==> src/rtl/multi_shoot_timer_pkg.sv <==
// Shared types and constants for the multi-channel shot timer.
// Latency: n/a (declarations only).
// Backpressure: n/a.
package shoot_timer_pkg;

    // Per-channel countdown state.
    typedef enum logic {
        IDLE  = 1'b0,
        COUNT = 1'b1
    } ch_state_t;

    // Jitter LFSR: 16-bit Fibonacci, taps 16,14,13,11 (bits 15,13,12,10).
    localparam logic [15:0] LFSR_SEED = 16'hACE1;
    localparam logic [15:0] LFSR_TAPS = 16'hB400;

    // Upper bound on channel count supported by the arbiter index width.
    localparam int MAX_CH = 16;

    // One LFSR step: shift left, feed back the XOR of the tapped bits.
    function automatic logic [15:0] lfsr_next(input logic [15:0] s);
        return {s[14:0], ^(s & LFSR_TAPS)};
    endfunction

endpackage

==> src/rtl/multi_shoot_timer_rr_arbiter.sv <==
// Round-robin grant of one pending channel per cycle, search starts after last grant.
// Latency: grant is combinational from req/ready; pointer updates on the granting edge.
// Backpressure: no grant while ready is low; requests simply wait.
module shoot_rr_arbiter
    import shoot_timer_pkg::*;
#(
    parameter  int NUM_CH = 4,
    localparam int IDX_W  = (NUM_CH > 1) ? $clog2(NUM_CH) : 1
) (
    input  logic              clk,
    input  logic              resetN,
    input  logic [NUM_CH-1:0] req,
    input  logic              ready,
    output logic              gnt_vld,
    output logic [NUM_CH-1:0] gnt_oh,
    output logic [IDX_W-1:0]  gnt_idx
);

    logic [IDX_W-1:0] last_grant;

    // Candidate channel 'off' positions after 'base', wrapping at NUM_CH.
    function automatic int wrap_add(input int base, input int off);
        int s;
        s = base + off;
        if (s >= NUM_CH) s = s - NUM_CH;
        return s;
    endfunction

    // Pick the first requesting channel scanning upward from last_grant+1.
    always_comb begin
        gnt_vld = 1'b0;
        gnt_oh  = '0;
        gnt_idx = '0;
        for (int i = 1; i <= NUM_CH; i++) begin
            if (!gnt_vld && ready && req[wrap_add(int'(last_grant), i)]) begin
                gnt_vld = 1'b1;
                gnt_oh[wrap_add(int'(last_grant), i)] = 1'b1;
                gnt_idx = IDX_W'(wrap_add(int'(last_grant), i));
            end
        end
    end

    // Remember the winner; reset points at the top channel so channel 0 is searched first.
    always_ff @(posedge clk or negedge resetN) begin
        if (!resetN) begin
            last_grant <= IDX_W'(NUM_CH - 1);
        end else if (gnt_vld) begin
            last_grant <= gnt_idx;
        end
    end

endmodule

==> src/rtl/multi_shoot_timer.sv <==
// Multi-channel periodic/one-shot shot timer with round-robin shot issue; optional SHOOT_JITTER_EN adds LFSR jitter to loads.
// Latency: pending set P+1 edges after load, fire_o registered one edge after pending (earliest E0+P+2).
// Backpressure: fire_ready_i low holds shots pending; expiry on an ungranted pending channel sets sticky overrun.
module multi_shoot_timer
    import shoot_timer_pkg::*;
#(
    parameter  int NUM_CH = 4,
    parameter  int CNT_W  = 26,
    parameter  int JIT_W  = 4,
    localparam int IDX_W  = (NUM_CH > 1) ? $clog2(NUM_CH) : 1
) (
    input  logic                    clk,
    input  logic                    resetN,
    input  logic [NUM_CH-1:0]       en_i,
    input  logic [NUM_CH-1:0]       oneshot_i,
    input  logic [NUM_CH-1:0]       start_i,
    input  logic [NUM_CH*CNT_W-1:0] period_i,
    input  logic                    fire_ready_i,
    output logic                    fire_o,
    output logic [IDX_W-1:0]        fire_ch_o,
    output logic [NUM_CH-1:0]       pending_o,
    output logic [NUM_CH-1:0]       overrun_o
);

    logic              gnt_vld;
    logic [NUM_CH-1:0] gnt_oh;
    logic [IDX_W-1:0]  gnt_idx;
    logic [JIT_W-1:0]  jit;

`ifdef SHOOT_JITTER_EN
    logic [15:0] lfsr;

    // Free-running jitter source, advances every cycle.
    always_ff @(posedge clk or negedge resetN) begin
        if (!resetN) begin
            lfsr <= LFSR_SEED;
        end else begin
            lfsr <= lfsr_next(lfsr);
        end
    end

    assign jit = lfsr[JIT_W-1:0];
`else
    assign jit = '0;
`endif

    shoot_rr_arbiter #(
        .NUM_CH (NUM_CH)
    ) u_arb (
        .clk     (clk),
        .resetN  (resetN),
        .req     (pending_o),
        .ready   (fire_ready_i),
        .gnt_vld (gnt_vld),
        .gnt_oh  (gnt_oh),
        .gnt_idx (gnt_idx)
    );

    for (genvar k = 0; k < NUM_CH; k++) begin : g_ch
        ch_state_t        state;
        logic [CNT_W-1:0] cnt;
        logic             os_q;
        logic             pend_q;
        logic             ovr_q;
        logic [CNT_W-1:0] period_k;
        logic [CNT_W:0]   sum;
        logic [CNT_W-1:0] load_val;
        logic             load_ok;

        assign period_k = period_i[k*CNT_W +: CNT_W];
        // Saturating period + jitter (jitter is zero when the feature is off).
        assign sum      = {1'b0, period_k} + (CNT_W+1)'(jit);
        assign load_val = sum[CNT_W] ? '1 : sum[CNT_W-1:0];
        // Periodic channels load on enable alone; one-shot ones need a start pulse.
        assign load_ok  = oneshot_i[k] ? start_i[k] : 1'b1;

        // Channel FSM: load, count down, flag expiry; disable wins over everything.
        always_ff @(posedge clk or negedge resetN) begin
            if (!resetN) begin
                state  <= IDLE;
                cnt    <= '0;
                os_q   <= 1'b0;
                pend_q <= 1'b0;
                ovr_q  <= 1'b0;
            end else if (!en_i[k]) begin
                state  <= IDLE;
                cnt    <= '0;
                pend_q <= 1'b0;
            end else begin
                case (state)
                    IDLE: begin
                        if (load_ok) begin
                            state <= COUNT;
                            cnt   <= load_val;
                            os_q  <= oneshot_i[k];
                        end
                        if (gnt_oh[k]) pend_q <= 1'b0;
                    end
                    COUNT: begin
                        if (cnt == '0) begin
                            // New expiry keeps pending set even if granted this edge.
                            pend_q <= 1'b1;
                            if (pend_q && !gnt_oh[k]) ovr_q <= 1'b1;
                            if (os_q) begin
                                state <= IDLE;
                            end else begin
                                cnt <= load_val;
                            end
                        end else begin
                            cnt <= cnt - 1'b1;
                            if (gnt_oh[k]) pend_q <= 1'b0;
                        end
                    end
                    default: begin
                        state <= IDLE;
                    end
                endcase
            end
        end

        assign pending_o[k] = pend_q;
        assign overrun_o[k] = ovr_q;
    end

    // Register the shot strobe and its channel; index holds between shots.
    always_ff @(posedge clk or negedge resetN) begin
        if (!resetN) begin
            fire_o    <= 1'b0;
            fire_ch_o <= '0;
        end else begin
            fire_o <= gnt_vld;
            if (gnt_vld) fire_ch_o <= gnt_idx;
        end
    end

endmodule

==> config.mk <==
export PLATFORM = asap7
export DESIGN_NAME = multi_shoot_timer
export DESIGN_NICKNAME = d
export VERILOG_FILES = /design/src/rtl/multi_shoot_timer_pkg.sv /design/src/rtl/multi_shoot_timer_rr_arbiter.sv /design/src/rtl/multi_shoot_timer.sv
export SDC_FILE = /design/constraint.sdc
export NUM_CORES = 1
export LEC_CHECK = 0
export BUFFER_PORTS_ARGS = -buffer_cell BUFx2_ASAP7_75t_R
export CORE_ASPECT_RATIO = 0.75
export CORE_MARGIN = 0.75
export CORE_UTILIZATION = 64
export CORNER = TC
export CTS_CLUSTER_SIZE = 20
export DETAILED_ROUTE_END_ITERATION = 8
export GPL_TIMING_DRIVEN = 0
export PLACE_DENSITY = 0.91
export SLEW_MARGIN = 20
export SYNTH_ARGS = -nofsm -noshare
export SYNTH_HDL_FRONTEND = slang
export SYNTH_HIERARCHICAL = 1
export SYNTH_MINIMUM_KEEP_SIZE = 0
export SYNTH_SLANG_ARGS = --single-unit
==> constraint.sdc <==
# times in ps, capacitances in fF
create_clock -name clk -period 880 [get_ports clk]
set_clock_uncertainty 10 [all_clocks]
set_input_delay 88 -clock clk [delete_from_list [all_inputs] [get_ports clk]]
set_output_delay 88 -clock clk [all_outputs]
set_load 2 [all_outputs]
---- Word-level counts from Yosys, hierarchy flattened ----
Index checks and enable logic that the tools add are counted.
word-level totals
  flip-flop bits (word level) ............. 125
  bits of input ports ..................... 119
  output and inout port bits .............. 11
  logic and storage cells ................. 204
operators by class
  $add $sub $neg .......................... 12
  order comparisons ....................... 16
  eq/ne operators ......................... 8
  multiplexer cells ....................... 100
  bitwise gates (word level) .............. 7
  reduce and logical (&&, ||, !) cells .... 38
operators with widths
  cell                   number
  $mux 26                16
  $lt 32x4->1 const B    8
  $mux 32                8
  $pmux 26 s2            4
  $ge 32x1->1 const B    4
  $ge 32x4->1 const B    4
  $sub 32x4->32 const B  4
  $logic_not 26->1       4
  $sub 26x1->26 const B  4
  $mux 1                 48
  $mux 4                 4
  $ne 4x4->1 const B     4
  $pmux 1 s2             8
  $reduce_and 4->1       4
  $logic_and 1x1->1      15
  $ne 3x3->1 const B     4
  $or 4x4->4             3
  $reduce_and 3->1       4
  $bmux 1 s2             4
  $demux 1 s2            4
  $mux 2                 4
  $reduce_and 2->1       4
  $logic_not 1->1        7
  $add 2x2->3 const B    2
  3 further kinds        6

---- Depth between registers and ports, before layout ----
Gate-level depths: netlist of the first run.
  depth after elaboration ................. 30
  mapped depth ............................ 11
  depth with buffers taken out ............ 10

---- Modules after synthesis ----
Netlist of the first run, hierarchy kept.
modules (own cells, without submodules)
  module             instances  cells each  area each (um^2)  sequential area each (um^2)
  multi_shoot_timer  1          901         127.036           46.627
  shoot_rr_arbiter   1          71          7.654             0.758

---- Least setup slack after synthesis of the first run ----
Ideal clock, no wire load.
  path kind ............................... input to register
  start point ............................. input port fire_ready_i
  end point ............................... register g_ch[1].ovr_q
  setup time .............................. 18.6 ps
  data arrival time ....................... 326.2 ps
  required time ........................... 851.4 ps
  path slack .............................. 525.2 ps
  stages .................................. 9
  path buffers ............................ 0
  cell sequence ........................... AND2x2 -> OA21x2 -> AO32x1 -> AND3x1 -> OA211x2 -> OR3x2 -> NOR2x1 -> AND4x1 -> OR2x2
on the way
  word-level cells in the longest chain between the ends .. 17
  elaborated cells between the ends (all ways) .. 23
  those cells by class .................... mux: 7; bitwise: 3; reduce/logical: 13
RTL lines
  what                                   line                                source
  start: declaration                     multi_shoot_timer.sv:18             input logic fire_ready_i,
  $logic_and 1x1->1                      multi_shoot_timer_rr_arbiter.sv:35  if (!gnt_vld && ready && req[wrap_add(int'(last_grant), i)]) begin
  $mux 1                                 multi_shoot_timer_rr_arbiter.sv:35
  $logic_not 1->1                        multi_shoot_timer_rr_arbiter.sv:35
  $logic_and 1x1->1 (2 in a row)         multi_shoot_timer_rr_arbiter.sv:35
  $mux 1                                 multi_shoot_timer_rr_arbiter.sv:35
  $logic_not 1->1                        multi_shoot_timer_rr_arbiter.sv:35
  $logic_and 1x1->1 (2 in a row)         multi_shoot_timer_rr_arbiter.sv:35
  $mux 1                                 multi_shoot_timer_rr_arbiter.sv:35
  $logic_not 1->1                        multi_shoot_timer_rr_arbiter.sv:35
  $logic_and 1x1->1 (2 in a row)         multi_shoot_timer_rr_arbiter.sv:35
  $mux 4 (*)                             multi_shoot_timer_rr_arbiter.sv:35
  net gnt_oh[1]                          multi_shoot_timer.sv:26             logic [NUM_CH-1:0] gnt_oh;
  $logic_not 1->1 (*)                    multi_shoot_timer.sv:103            if (pend_q && !gnt_oh[k]) ovr_q <= 1'b1;
  $logic_and 1x1->1 (*)                  multi_shoot_timer.sv:103
  $reduce_and 4->1 (no source line) (*)  n/a
  end signal: assignment                 multi_shoot_timer.sv:84             ovr_q <= 1'b0;
  end signal: assignment                 multi_shoot_timer.sv:103
  end: declaration                       multi_shoot_timer.sv:64             logic ovr_q;
Mark *: on every way through the listed nets, which the timed path passes. The rest lies on a longest branch.
A chain may end at the register's enable or synchronous reset.

---- Worst setup path in the final report of the first run ----
  start point ............................. register u_arb.last_grant[1]
  end point ............................... register g_ch[1].ovr_q
on the way
  word-level cells in the longest chain between the ends .. 23
  elaborated cells between the ends (all ways) .. 75
  those cells by class .................... add/sub: 8; order compare: 12; mux: 35; bitwise: 3; reduce/logical: 17
RTL lines
  what                                                                    line                                source
  start: declaration                                                      multi_shoot_timer_rr_arbiter.sv:19  logic [IDX_W-1:0] last_grant;
  start signal: assignment                                                multi_shoot_timer_rr_arbiter.sv:46  last_grant <= IDX_W'(NUM_CH - 1);
  start signal: assignment                                                multi_shoot_timer_rr_arbiter.sv:48  last_grant <= gnt_idx;
  parallel branches: the longest is 19 deep, another holds $sub 32x4->32  n/a
  $mux 4 (*)                                                              multi_shoot_timer_rr_arbiter.sv:35
  net gnt_oh[1]                                                           multi_shoot_timer.sv:26
  $logic_not 1->1 (*)                                                     multi_shoot_timer.sv:103
  $logic_and 1x1->1 (*)                                                   multi_shoot_timer.sv:103
  $reduce_and 4->1 (no source line) (*)                                   n/a
Mark *: on every way through the listed nets, which the timed path passes. The select of a mux whose other input is x is not followed.

==> results of run 1 <==
[cell usage in the layout (no fill, tap or decap), drive strengths merged, types with 25 or more instances in the layout]
cell / Yosys / layout
TIEHI: 2 / 125
AOI21: 53 / 53
AO21: 69 / 69
INV: 84 / 94
OA21: 74 / 74
AND3: 83 / 83
BUF: 71 / 219
DFFASRHQN: 125 / 125
AO22: 25 / 25
AND4: 38 / 38
AND2: 95 / 95
NAND2: 39 / 39
OAI22: 67 / 67
[timing repair]
item                                   CTS  global route
resized for setup                        0             0
endpoints found under the hold margin   14             0
hold buffers                             1             0
[sequential cells by signal, indices dropped and copies added, names as in the netlist]
register          cells
g_ch.cnt            104
g_ch.os_q             4
g_ch.ovr_q            4
g_ch.pend_q           4
g_ch.state            4
fire_ch_o             2
u_arb/last_grant      2
fire_o                1
[power by group through the flow]
stage	Sequential, mW	Combinational, mW	Clock, mW
floorplan	0.163	0.196	0
global placement	0.166	0.226	0
detailed placement	0.166	0.230	0
CTS	0.163	0.231	0.176
global route	0.165	0.242	0.182
finish	0.163	0.233	0.176
[worst min path at each step]
stage / end / slack, ps / cells after the start / from
2_1_floorplan: g_ch[0].ovr_q$_DFFE_PN0P_ / 44 / 1 / g_ch[0].ovr_q$_DFFE_PN0P_
3_3_place_gp: g_ch[2].ovr_q$_DFFE_PN0P_ / 45 / 1 / g_ch[2].ovr_q$_DFFE_PN0P_
3_5_place_dp: g_ch[3].ovr_q$_DFFE_PN0P_ / 46 / 1 / g_ch[3].ovr_q$_DFFE_PN0P_
4_1_cts: g_ch[3].cnt[12]$_DFFE_PN0P_ / 6 / 2 / resetN
5_1_grt: g_ch[3].cnt[12]$_DFFE_PN0P_ / 4 / 2 / resetN
6_report: g_ch[3].cnt[12]$_DFFE_PN0P_ / 8 / 2 / resetN
[layout make-up]
type / instances / area, µm² / share of cell area (%)
multi-input cells: 690 / 77.54 / 48.92
flip-flops and latches: 125 / 47.39 / 29.90
repair buffers: 129 / 10.18 / 6.421
plain buffers: 71 / 5.919 / 3.735
tie cells: 125 / 5.468 / 3.450
inverters: 84 / 3.762 / 2.373
clock buffers: 19 / 3.645 / 2.300
well taps: 92 / 2.683 / 1.693
clock inverters: 13 / 1.925 / 1.214
[kinds of logic after synthesis]
group	Yosys count	synth area share, %
other cells	2	0.06495
simple gates	330	25.07
compound gates	346	30.83
flops	125	35.18
xor+xnor	14	1.667
buf+inv	155	7.188
[metal layers]
metal	global-route usage, %	vias up	part of all wire, %
M1	-	3970	-
M2	35.17	5862	35
M3	28.10	931	49
M4	2.874	106	13
M5	3.288	0	2.7
M6	0	0	0
M7	0	-	0
==> results.sh, run 1 <==
export IMPL_dr_pass1_iters=4
export IMPL_finalPower_mw=0.5723
export IMPL_power_density_nw_per_um2=3611
export IMPL_avgSynthCellArea_um2=0.1386
export IMPL_grt_max_degree=57
export IMPL_tightestPinTransition_ps=89.90
export IMPL_drv_slew=0
export IMPL_syn_inst=972
export IMPL_std_cell_rows=46
export IMPL_m3WireLength_mm=1.445
export IMPL_drtAntennaViolNets=0
export IMPL_rsz0062_at_grt="false"
export IMPL_clock_path_buffers=2
export IMPL_critPathRequiredTime_ps=936
export IMPL_yosys_warnings=33
export IMPL_drive_gt1_share_pct=37.82
export IMPL_diodes=0
export IMPL_cp_num_cells=11
export IMPL_status="finished, final reports clean"
export IMPL_layout_min_cycle_time_ps=396.0
export IMPL_timing_rr_end="g_ch[1].ovr_q$_DFFE_PN0P_"
export IMPL_dieArea_um2=256.7
export IMPL_overflow=0
export IMPL_final_setup_viol_count=0
export IMPL_path_cells="BUFx3 > NAND2x1 > OAI22x1 > AO21x1 > BUFx2 > AND4x2 > AND3x1 > OR3x2 > NOR2x1 > AND4x1 > OR2x2"
export IMPL_wl_m4_um=394
export IMPL_maxCapViolCount=0
export IMPL_startpoint="u_arb/last_grant[1]$_DFFE_PN1P_"
export IMPL_finalWorstSetupSlack_ps=484.0
export IMPL_leakage_nw=114.7
export IMPL_num_io_pins=130
export IMPL_vias=10870
export IMPL_cts_tree="done"
export IMPL_period_share_pct=45.00
export IMPL_fillers=1086
export IMPL_r2r_cells=11
export IMPL_dieWidth_um=18.25
export IMPL_slowest_stage="DFFASRHQNx1"
export IMPL_hold_violations=0
export IMPL_dp_slack_ps=478.5
export IMPL_ys_seq_elements=125
export IMPL_ys_types=45
export IMPL_cp_num_buf_inv=2
export IMPL_cts_sinks=125
export IMPL_cp_start_kind="flop"
export IMPL_relSlewSlack_pct=71.91
export IMPL_cp_top_family="simple AND/OR/NAND/NOR gates"
export IMPL_vias_per_cell=8.063
export IMPL_yosys_area_top_type_share_pct=35.18
export IMPL_synth_top_area_cell="DFFASRHQNx1"
export IMPL_crit_path_end_kind="flop"
export IMPL_wirelength_mm=2.952
export IMPL_cts_setup_buffers=0
export IMPL_cts_htree_levels=4
export IMPL_fin_cells=1348
export IMPL_max_freq_mhz=2525
export IMPL_synth_area_um2=134.7
export IMPL_start_util_pct=64.78
export IMPL_cts_buffers=17
export IMPL_clock_latency_ps=85
export IMPL_fin_hold_ws_ps=8.202
export IMPL_grt_pass1_wl_mm=4.775
export IMPL_gp_congestion=0.5713
export IMPL_hp_class="input pin to async pin"
export IMPL_ys_flop_type="DFFASRHQNx1"
export IMPL_wl_m2_mm=1.031
export IMPL_swShare_pct=39.59
export IMPL_grt_pass1_vias=10040
export IMPL_worst_endpoint_arrival_ps=452
export IMPL_place_area_um2=152.9
export IMPL_post_drt_wl_per_cell_um=2.190
export IMPL_ir_worst_vdd_mv=1.446
export IMPL_rrSetupSlack_ps=484
export IMPL_syn2layout_area_growth_pct=17.68
export IMPL_drc_errors=0
export IMPL_clock_power_share_pct=30.7
export IMPL_synthTopCellsByCount="125 x DFFASRHQNx1, 93 x AND2x2, 82 x AND3x1, 81 x INVx1, 74 x OA21x2"
export IMPL_drtIter0Drc=304
export IMPL_synth_seq_area_share_pct=35.18
export IMPL_internal_power_mw=0.3456
export IMPL_fp_coreArea_um2=207.9
export IMPL_grt_use_total_pct=14.20
export IMPL_portBuffers=126
export IMPL_tns_ps=0
export IMPL_p_comb_share_pct=40.7
export IMPL_worst_setup_path_type="flop to flop"
export IMPL_synthTopCellsByArea="DFFASRHQNx1 35%, OAI22x1 7.3%, AND2x2 6.0%"
export IMPL_die_h_um=14.06
export IMPL_crit_fanout=10
export IMPL_synth_async_sr_flop_share_pct=100.0
export IMPL_dp_hpwl_mm=2.126
export IMPL_worstSetupEndpoint="g_ch[1].ovr_q$_DFFE_PN0P_"
export IMPL_seq_power_share_pct=28.6
export IMPL_fin_util_pct=76.23
export IMPL_critical_path_max_stage_delay_ps=69
export IMPL_p_sw_mw=0.2265
export IMPL_path_clk_slew_ps=17
export IMPL_dp_cells=1315
export IMPL_rr_startpoint="u_arb/last_grant[1]$_DFFE_PN1P_"
export IMPL_nNetsFinal=1362
export IMPL_ctsRootBufferMaster="BUFx4"
export IMPL_post_route_cell_area_um2=158.5
export IMPL_yosysMostFrequentCell="DFFASRHQNx1"
(Power assumes the default switching activity.)
==> run 2, diff against run 1 <==
ABC_AREA = 1   (was not set)
CORE_UTILIZATION = 61   (was 64)
PLACE_DENSITY = 0.87   (was 0.91)
clock period = 375 ps   (was 880 ps; I/O delays follow)
==> results.sh, run 2 <==
export IMPL_final_common_cell="BUFx2"
export IMPL_dp_slack_ps=-9.629
export IMPL_drtAntennaViolNets=0
export IMPL_fin_hold_ws_ps=2.979
export IMPL_drtIter0Drc=179
export IMPL_largest_register="g_ch.cnt"
export IMPL_dr_pass1_iters=4
export IMPL_hold_violations=0
export IMPL_dieArea_um2=319.1
export IMPL_grt_use_total_pct=13.75
export IMPL_wirelength_mm=3.580
export IMPL_leakage_nw=157.9
export IMPL_synth_area_um2=163.0
export IMPL_post_route_cell_area_um2=208.6
export IMPL_hold_end="u_arb/last_grant[1]$_DFFE_PN1P_"
export IMPL_timing_rr_end="g_ch[2].cnt[15]$_DFFE_PN0P_"
export IMPL_grt_pass1_wl_mm=5.745
export IMPL_diodes=0
export IMPL_drive_gt1_share_pct=36.98
export IMPL_tightestPinTransition_ps=107.8
export IMPL_critical_path_max_stage_delay_ps=77
export IMPL_overflow=0
export IMPL_worst_endpoint_arrival_ps=433
export IMPL_worst_setup_path_type="flop to flop"
export IMPL_synthTopCellsByCount="274 x NAND2x1, 195 x INVx1, 166 x NOR2x1, 164 x OAI21x1, 125 x DFFASRHQNx1"
export IMPL_portBuffers=129
export IMPL_slowest_stage="DFFASRHQNx1"
export IMPL_fillers=1205
export IMPL_tns_ps=0
export IMPL_grtUsagem4_pct=2.641
export IMPL_cts_htree_levels=4
export IMPL_synth_top_area_cell="DFFASRHQNx1"
export IMPL_ys_types=34
export IMPL_cts_tree="done"
export IMPL_synthTopCellsByArea="DFFASRHQNx1 29%, NAND2x1 15%, OAI21x1 12%"
export IMPL_hp_class="input pin to flop"
export IMPL_clock_latency_ps=85
export IMPL_vias=13220
export IMPL_period_share_pct=97.78
export IMPL_rsz0062_at_grt="true"
export IMPL_drc_errors=0
export IMPL_synth_async_sr_flop_share_pct=100.0
export IMPL_use_m2_pct=33.31
export IMPL_yosys_warnings=33
export IMPL_power_density_nw_per_um2=9832
export IMPL_dieWidth_um=20.38
export IMPL_cp_start_kind="flop"
export IMPL_dp_hpwl_mm=2.420
export IMPL_std_cell_rows=52
export IMPL_r2r_cells=10
export IMPL_crit_fanout=10
export IMPL_crit_path_end_kind="flop"
export IMPL_path_clk_slew_ps=17
export IMPL_min_delay_start="fire_ready_i"
export IMPL_syn2layout_area_growth_pct=27.94
export IMPL_die_h_um=15.66
export IMPL_max_freq_mhz=2727
export IMPL_post_drt_wl_per_cell_um=1.776
export IMPL_startpoint="g_ch[2].cnt[5]$_DFFE_PN0P_"
export IMPL_clock_path_buffers=2
export IMPL_drv_slew=0
export IMPL_yosys_area_top_type_share_pct=29.06
export IMPL_finalWorstSetupSlack_ps=8.308
export IMPL_path_cells="NAND2x1 > NOR2x1 > NAND2x2 > NOR2x2 > AOI21x1 > BUFx2 > NAND2x1 > OAI21x1 > BUFx2 > OAI21x1"
export IMPL_vias_per_cell=6.556
export IMPL_syn_inst=1347
export IMPL_ir_worst_vdd_mv=3.568
export IMPL_maxCapViolCount=0
export IMPL_cts_sinks=125
export IMPL_ys_seq_elements=125
export IMPL_largest_reg_flops=104
export IMPL_dp_cells=1705
export IMPL_avgSynthCellArea_um2=0.1210
export IMPL_rrSetupSlack_ps=8
export IMPL_layout_min_cycle_time_ps=366.7
export IMPL_place_area_um2=181.8
export IMPL_grt_max_degree=56
export IMPL_nNetsFinal=2019
export IMPL_mostFrequentLayoutCells="404 x BUFx2, 273 x NAND2x1, 193 x INVx1"
export IMPL_gr_usage_m3_pct=28.53
export IMPL_status="finished, final reports clean"
export IMPL_critPathRequiredTime_ps=441
export IMPL_ctsRootBufferMaster="BUFx4"
export IMPL_min_path_cells=5
export IMPL_fin_cells=2016
export IMPL_cts_buffers=17
export IMPL_synth_seq_area_share_pct=29.06
export IMPL_relSlewSlack_pct=66.31
export IMPL_cp_top_family="simple AND/OR/NAND/NOR gates"
export IMPL_fp_coreArea_um2=264.6
export IMPL_start_util_pct=61.62
export IMPL_gp_congestion=0.5911
export IMPL_ys_flop_type="DFFASRHQNx1"
export IMPL_rr_startpoint="g_ch[2].cnt[5]$_DFFE_PN0P_"
export IMPL_final_setup_viol_count=0
export IMPL_grt_pass1_vias=12560
export IMPL_yosysMostFrequentCell="NAND2x1"
export IMPL_busiest_layer="M2"
export IMPL_num_io_pins=130
export IMPL_cp_num_buf_inv=2
-- run 2: cell count changes after synthesis, sizes merged, moves of 25 or more --
cell,before,now
INV,84,202
NOR2,14,177
AO22,25,0
OAI21,9,164
OAI22,67,5
AND3,83,12
OA21,74,25
XOR2,4,69
NAND2,39,290
AO21,69,36
AND4,38,6
-- run 2: cell type report --
class / count / area [µm²] / share of cell area, %
buffer: 50 / 5.190 / 2.488
clock buffer: 29 / 5.482 / 2.628
clock inverter: 2 / 0.1458 / 0.06990
inverter: 202 / 8.967 / 4.299
multi-input combinational: 968 / 101.7 / 48.74
sequential: 125 / 47.39 / 22.72
tap: 104 / 3.033 / 1.454
tie: 125 / 5.468 / 2.621
timing repair buffer: 411 / 31.24 / 14.98
-- run 2: worst register-to-register path, stage by stage, from the launching register on --
cell and delay, ps:
DFFASRHQNx1 77, NAND2x1 34, NOR2x1 25, NAND2x2 25, NOR2x2 30, AOI21x1 39
BUFx2 56, NAND2x1 21, OAI21x1 10, BUFx2 21, OAI21x1 9
-- run 2: how the worst max path moves through the flow --
stage	endpoint	slack, ps	depth (start not counted)
4_1_cts	g_ch[1].ovr_q$_DFFE_PN0P_	0.3	11
3_3_place_gp	u_arb/last_grant[0]$_DFFE_PN1P_	-12	1
2_1_floorplan	g_ch[1].ovr_q$_DFFE_PN0P_	19	11
3_5_place_dp	g_ch[3].cnt[21]$_DFFE_PN0P_	-10	10
6_report	g_ch[2].cnt[15]$_DFFE_PN0P_	8	10
5_1_grt	g_ch[2].cnt[15]$_DFFE_PN0P_	-3	10
-- run 2: logic make-up after synthesis --
| group | count (synthesis) | synth area share [%] |
|---|---|---|
| simple gates | 606 | 35.21 |
| compound gates | 291 | 20.09 |
| buf+inv | 252 | 8.594 |
| flops | 125 | 29.06 |
| xor+xnor | 71 | 6.984 |
| other cells | 2 | 0.05366 |
-- run 2: metal layers --
layer / vias up / wire [µm]
M7: - / 0
M6: 0 / 0
M5: 0 / 80
M4: 101 / 346
M3: 792 / 1805
M2: 7169 / 1346
M1: 5154 / -
-- run 2: timing repair --
| action | 4_1_cts | 5_1_grt |
|---|---|---|
| hold buffers | 248 | 5 |
| resized for setup | 1 | 8 |
| pin swaps | 3 | 9 |
| endpoints found under the setup margin | 49 | 87 |
| setup buffers | 7 | 20 |
| hold endpoints to repair | 237 | 5 |
-- run 2: report_power, final --
group / leakage (nW) / switching, mW / internal, mW
combinational: 130 / 0.637 / 0.489
clock: 8.15 / 0.166 / 0.297
sequential: 19.5 / 0.0810 / 0.381
total: 158 / 0.884 / 1.17
-- run 2: through the flow --
stage               util, %  total power, mW
finish                78.83            2.051
global route          78.83            2.118
floorplan                 -            1.374
detailed placement    68.70            1.501
CTS                   77.91            2.022
global placement      68.35            1.483
==> run 3, diff against run 2 <==
ABC_AREA = not set   (was 1)
CORE_UTILIZATION = 60   (was 61)
PLACE_DENSITY = 0.86   (was 0.87)
==> results.sh, run 3 (same netlist as run 1, synthesis figures left out) <==
export IMPL_multi_input_area_um2=77.62
export IMPL_crit_fanout=10
export IMPL_ff_latch_area_um2=47.39
export IMPL_leakage_nw=135.3
export IMPL_drtAntennaViolNets=0
export IMPL_clock_latency_ps=86
export IMPL_hold_violations=0
export IMPL_overflow=0
export IMPL_start_util_pct=61.42
export IMPL_max_freq_mhz=2712
export IMPL_portBuffers=126
export IMPL_dieArea_um2=272.1
export IMPL_worst_endpoint_arrival_ps=419
export IMPL_vias=12260
export IMPL_dp_slack_ps=1.261
export IMPL_ir_worst_vdd_mv=3.968
export IMPL_largest_register="g_ch.cnt"
export IMPL_final_common_cell="BUFx2"
export IMPL_syn2layout_area_growth_pct=32.36
export IMPL_drv_slew=0
export IMPL_cts_tree="done"
export IMPL_dp_hpwl_mm=2.161
export IMPL_dr_pass1_iters=4
export IMPL_fin_cells=1619
export IMPL_ctsRootBufferMaster="BUFx4"
export IMPL_worst_path_most_repeated_cell="BUFx3"
export IMPL_power_density_nw_per_um2=8018
export IMPL_drtIter0Drc=278
export IMPL_num_io_pins=130
export IMPL_path_clk_slew_ps=15
export IMPL_period_share_pct=98.33
export IMPL_maxCapViolCount=0
export IMPL_grt_pass1_wl_mm=5.287
export IMPL_finalWorstSetupSlack_ps=6.277
export IMPL_wirelength_mm=3.380
export IMPL_diodes=0
export IMPL_grt_use_total_pct=14.98
export IMPL_grt_pass1_vias=11270
export IMPL_clock_path_buffers=2
export IMPL_relSlewSlack_pct=68.01
export IMPL_fp_coreArea_um2=219.3
export IMPL_critical_path_max_stage_delay_ps=76
export IMPL_grt_max_degree=57
export IMPL_nNetsFinal=1631
export IMPL_tightestPinTransition_ps=102.4
export IMPL_dp_cells=1317
export IMPL_cp_start_kind="flop"
export IMPL_drive_gt1_share_pct=49.18
export IMPL_layout_min_cycle_time_ps=368.7
export IMPL_cts_htree_levels=4
export IMPL_cts_sinks=125
export IMPL_status="finished, final reports clean"
export IMPL_fin_hold_ws_ps=5.936
export IMPL_worst_setup_path_type="flop to flop"
export IMPL_slowest_stage="DFFASRHQNx1"
export IMPL_drc_errors=0
export IMPL_dieWidth_um=18.80
export IMPL_largest_reg_flops=104
export IMPL_hp_class="input pin to flop"
export IMPL_fillers=988
export IMPL_std_cell_rows=47
export IMPL_final_setup_viol_count=0
export IMPL_path_cells="AND4x2 > AND4x1 > BUFx6f > NAND3x2 > AO21x1 > BUFx3 > BUFx3 > OA21x2 > OAI22x1"
export IMPL_vias_per_cell=7.574
export IMPL_gp_congestion=0.5720
export IMPL_critPathRequiredTime_ps=425
export IMPL_mostFrequentLayoutCells="429 x BUFx2, 125 x DFFASRHQNx1, 125 x TIEHIx1"
export IMPL_post_drt_wl_per_cell_um=2.088
export IMPL_crit_path_end_kind="flop"
export IMPL_die_h_um=14.48
export IMPL_cts_buffers=17
## run 3: cell types whose count changed in the layout (fill, tap and decap cells not counted), sizes merged, moves of 25 or more
cell / before / now
AO22: 0 / 25
OAI21: 164 / 9
NAND2: 290 / 39
AND4: 6 / 38
OAI22: 5 / 67
AND3: 12 / 83
NOR2: 177 / 14
XOR2: 69 / 4
AO21: 36 / 69
OA21: 25 / 74
INV: 204 / 91
## run 3: worst max-delay path: cells and delay by family (launching register included)
family                 cells  cell delay (ps)
AO/OA/AOI/OAI              3               63
buffers and inverters      3               84
flip-flops                 1               76
AND/OR/NAND/NOR            3              106
## run 3: timing repair
item | CTS | global route
hold buffers | 246 | 11
setup buffers | 1 | 14
resized for setup | 2 | 10
endpoints found under the hold margin | 237 | 17
pin swaps | 1 | 3
endpoints found under the setup margin | 1 | 41
## run 3: area by class of cell
class | count | share of cell area, %
Buffer | 69 | 3.321
Clock buffer | 25 | 2.552
Clock inverter | 7 | 0.3435
Inverter | 84 | 2.143
Multi-Input combinational cell | 690 | 43.54
Sequential cell | 125 | 26.58
Tap cell | 94 | 1.538
Tie cell | 125 | 3.067
Timing Repair Buffer | 400 | 16.91
## run 3: final timing paths
kind | slack [ps] | cells after the start | start | to
worst min register to register | 46 | 1 | g_ch[0].ovr_q$_DFFE_PN0P_ | g_ch[0].ovr_q$_DFFE_PN0P_
worst min-delay path | 6 | 4 | period_i[32] | g_ch[1].cnt[6]$_DFFE_PN0P_
worst max register to register | 6 | 9 | g_ch[3].cnt[9]$_DFFE_PN0P_ | g_ch[3].cnt[22]$_DFFE_PN0P_
max in group asynchronous | 201 | 6 | resetN | u_arb/last_grant[1]$_DFFE_PN1P_
worst max-delay path | 6 | 9 | g_ch[3].cnt[9]$_DFFE_PN0P_ | g_ch[3].cnt[22]$_DFFE_PN0P_
min in group asynchronous | 15 | 5 | resetN | g_ch[1].cnt[22]$_DFFE_PN0P_
## run 3: power by group
part           switching [mW]  internal, mW
sequential             0.0504         0.334
combinational           0.311         0.305
clock                   0.174         0.254
## run 3: metal layers
layer | vias to the layer above | wire length (µm) | track usage [%]
M1 | 4509 | - | -
M2 | 6598 | 1163 | 36.34
M7 | - | 0 | 0
M4 | 112 | 460 | 3.573
M6 | 0 | 0 | 0
M3 | 1041 | 1684 | 30.49
M5 | 2 | 71 | 2.835
## run 3: per-stage QoR
step,total power [mW],utilization (%),setup TNS (ps),cell area [µm²]
2_1_floorplan,0.8407,-,0,140.1
3_3_place_gp,0.9210,69.32,-7.121,152.0
3_5_place_dp,0.9294,69.73,0,152.9
4_1_cts,1.404,80.34,0,176.2
5_1_grt,1.469,81.30,-2.028,178.3
6_report,1.429,81.30,0,178.3
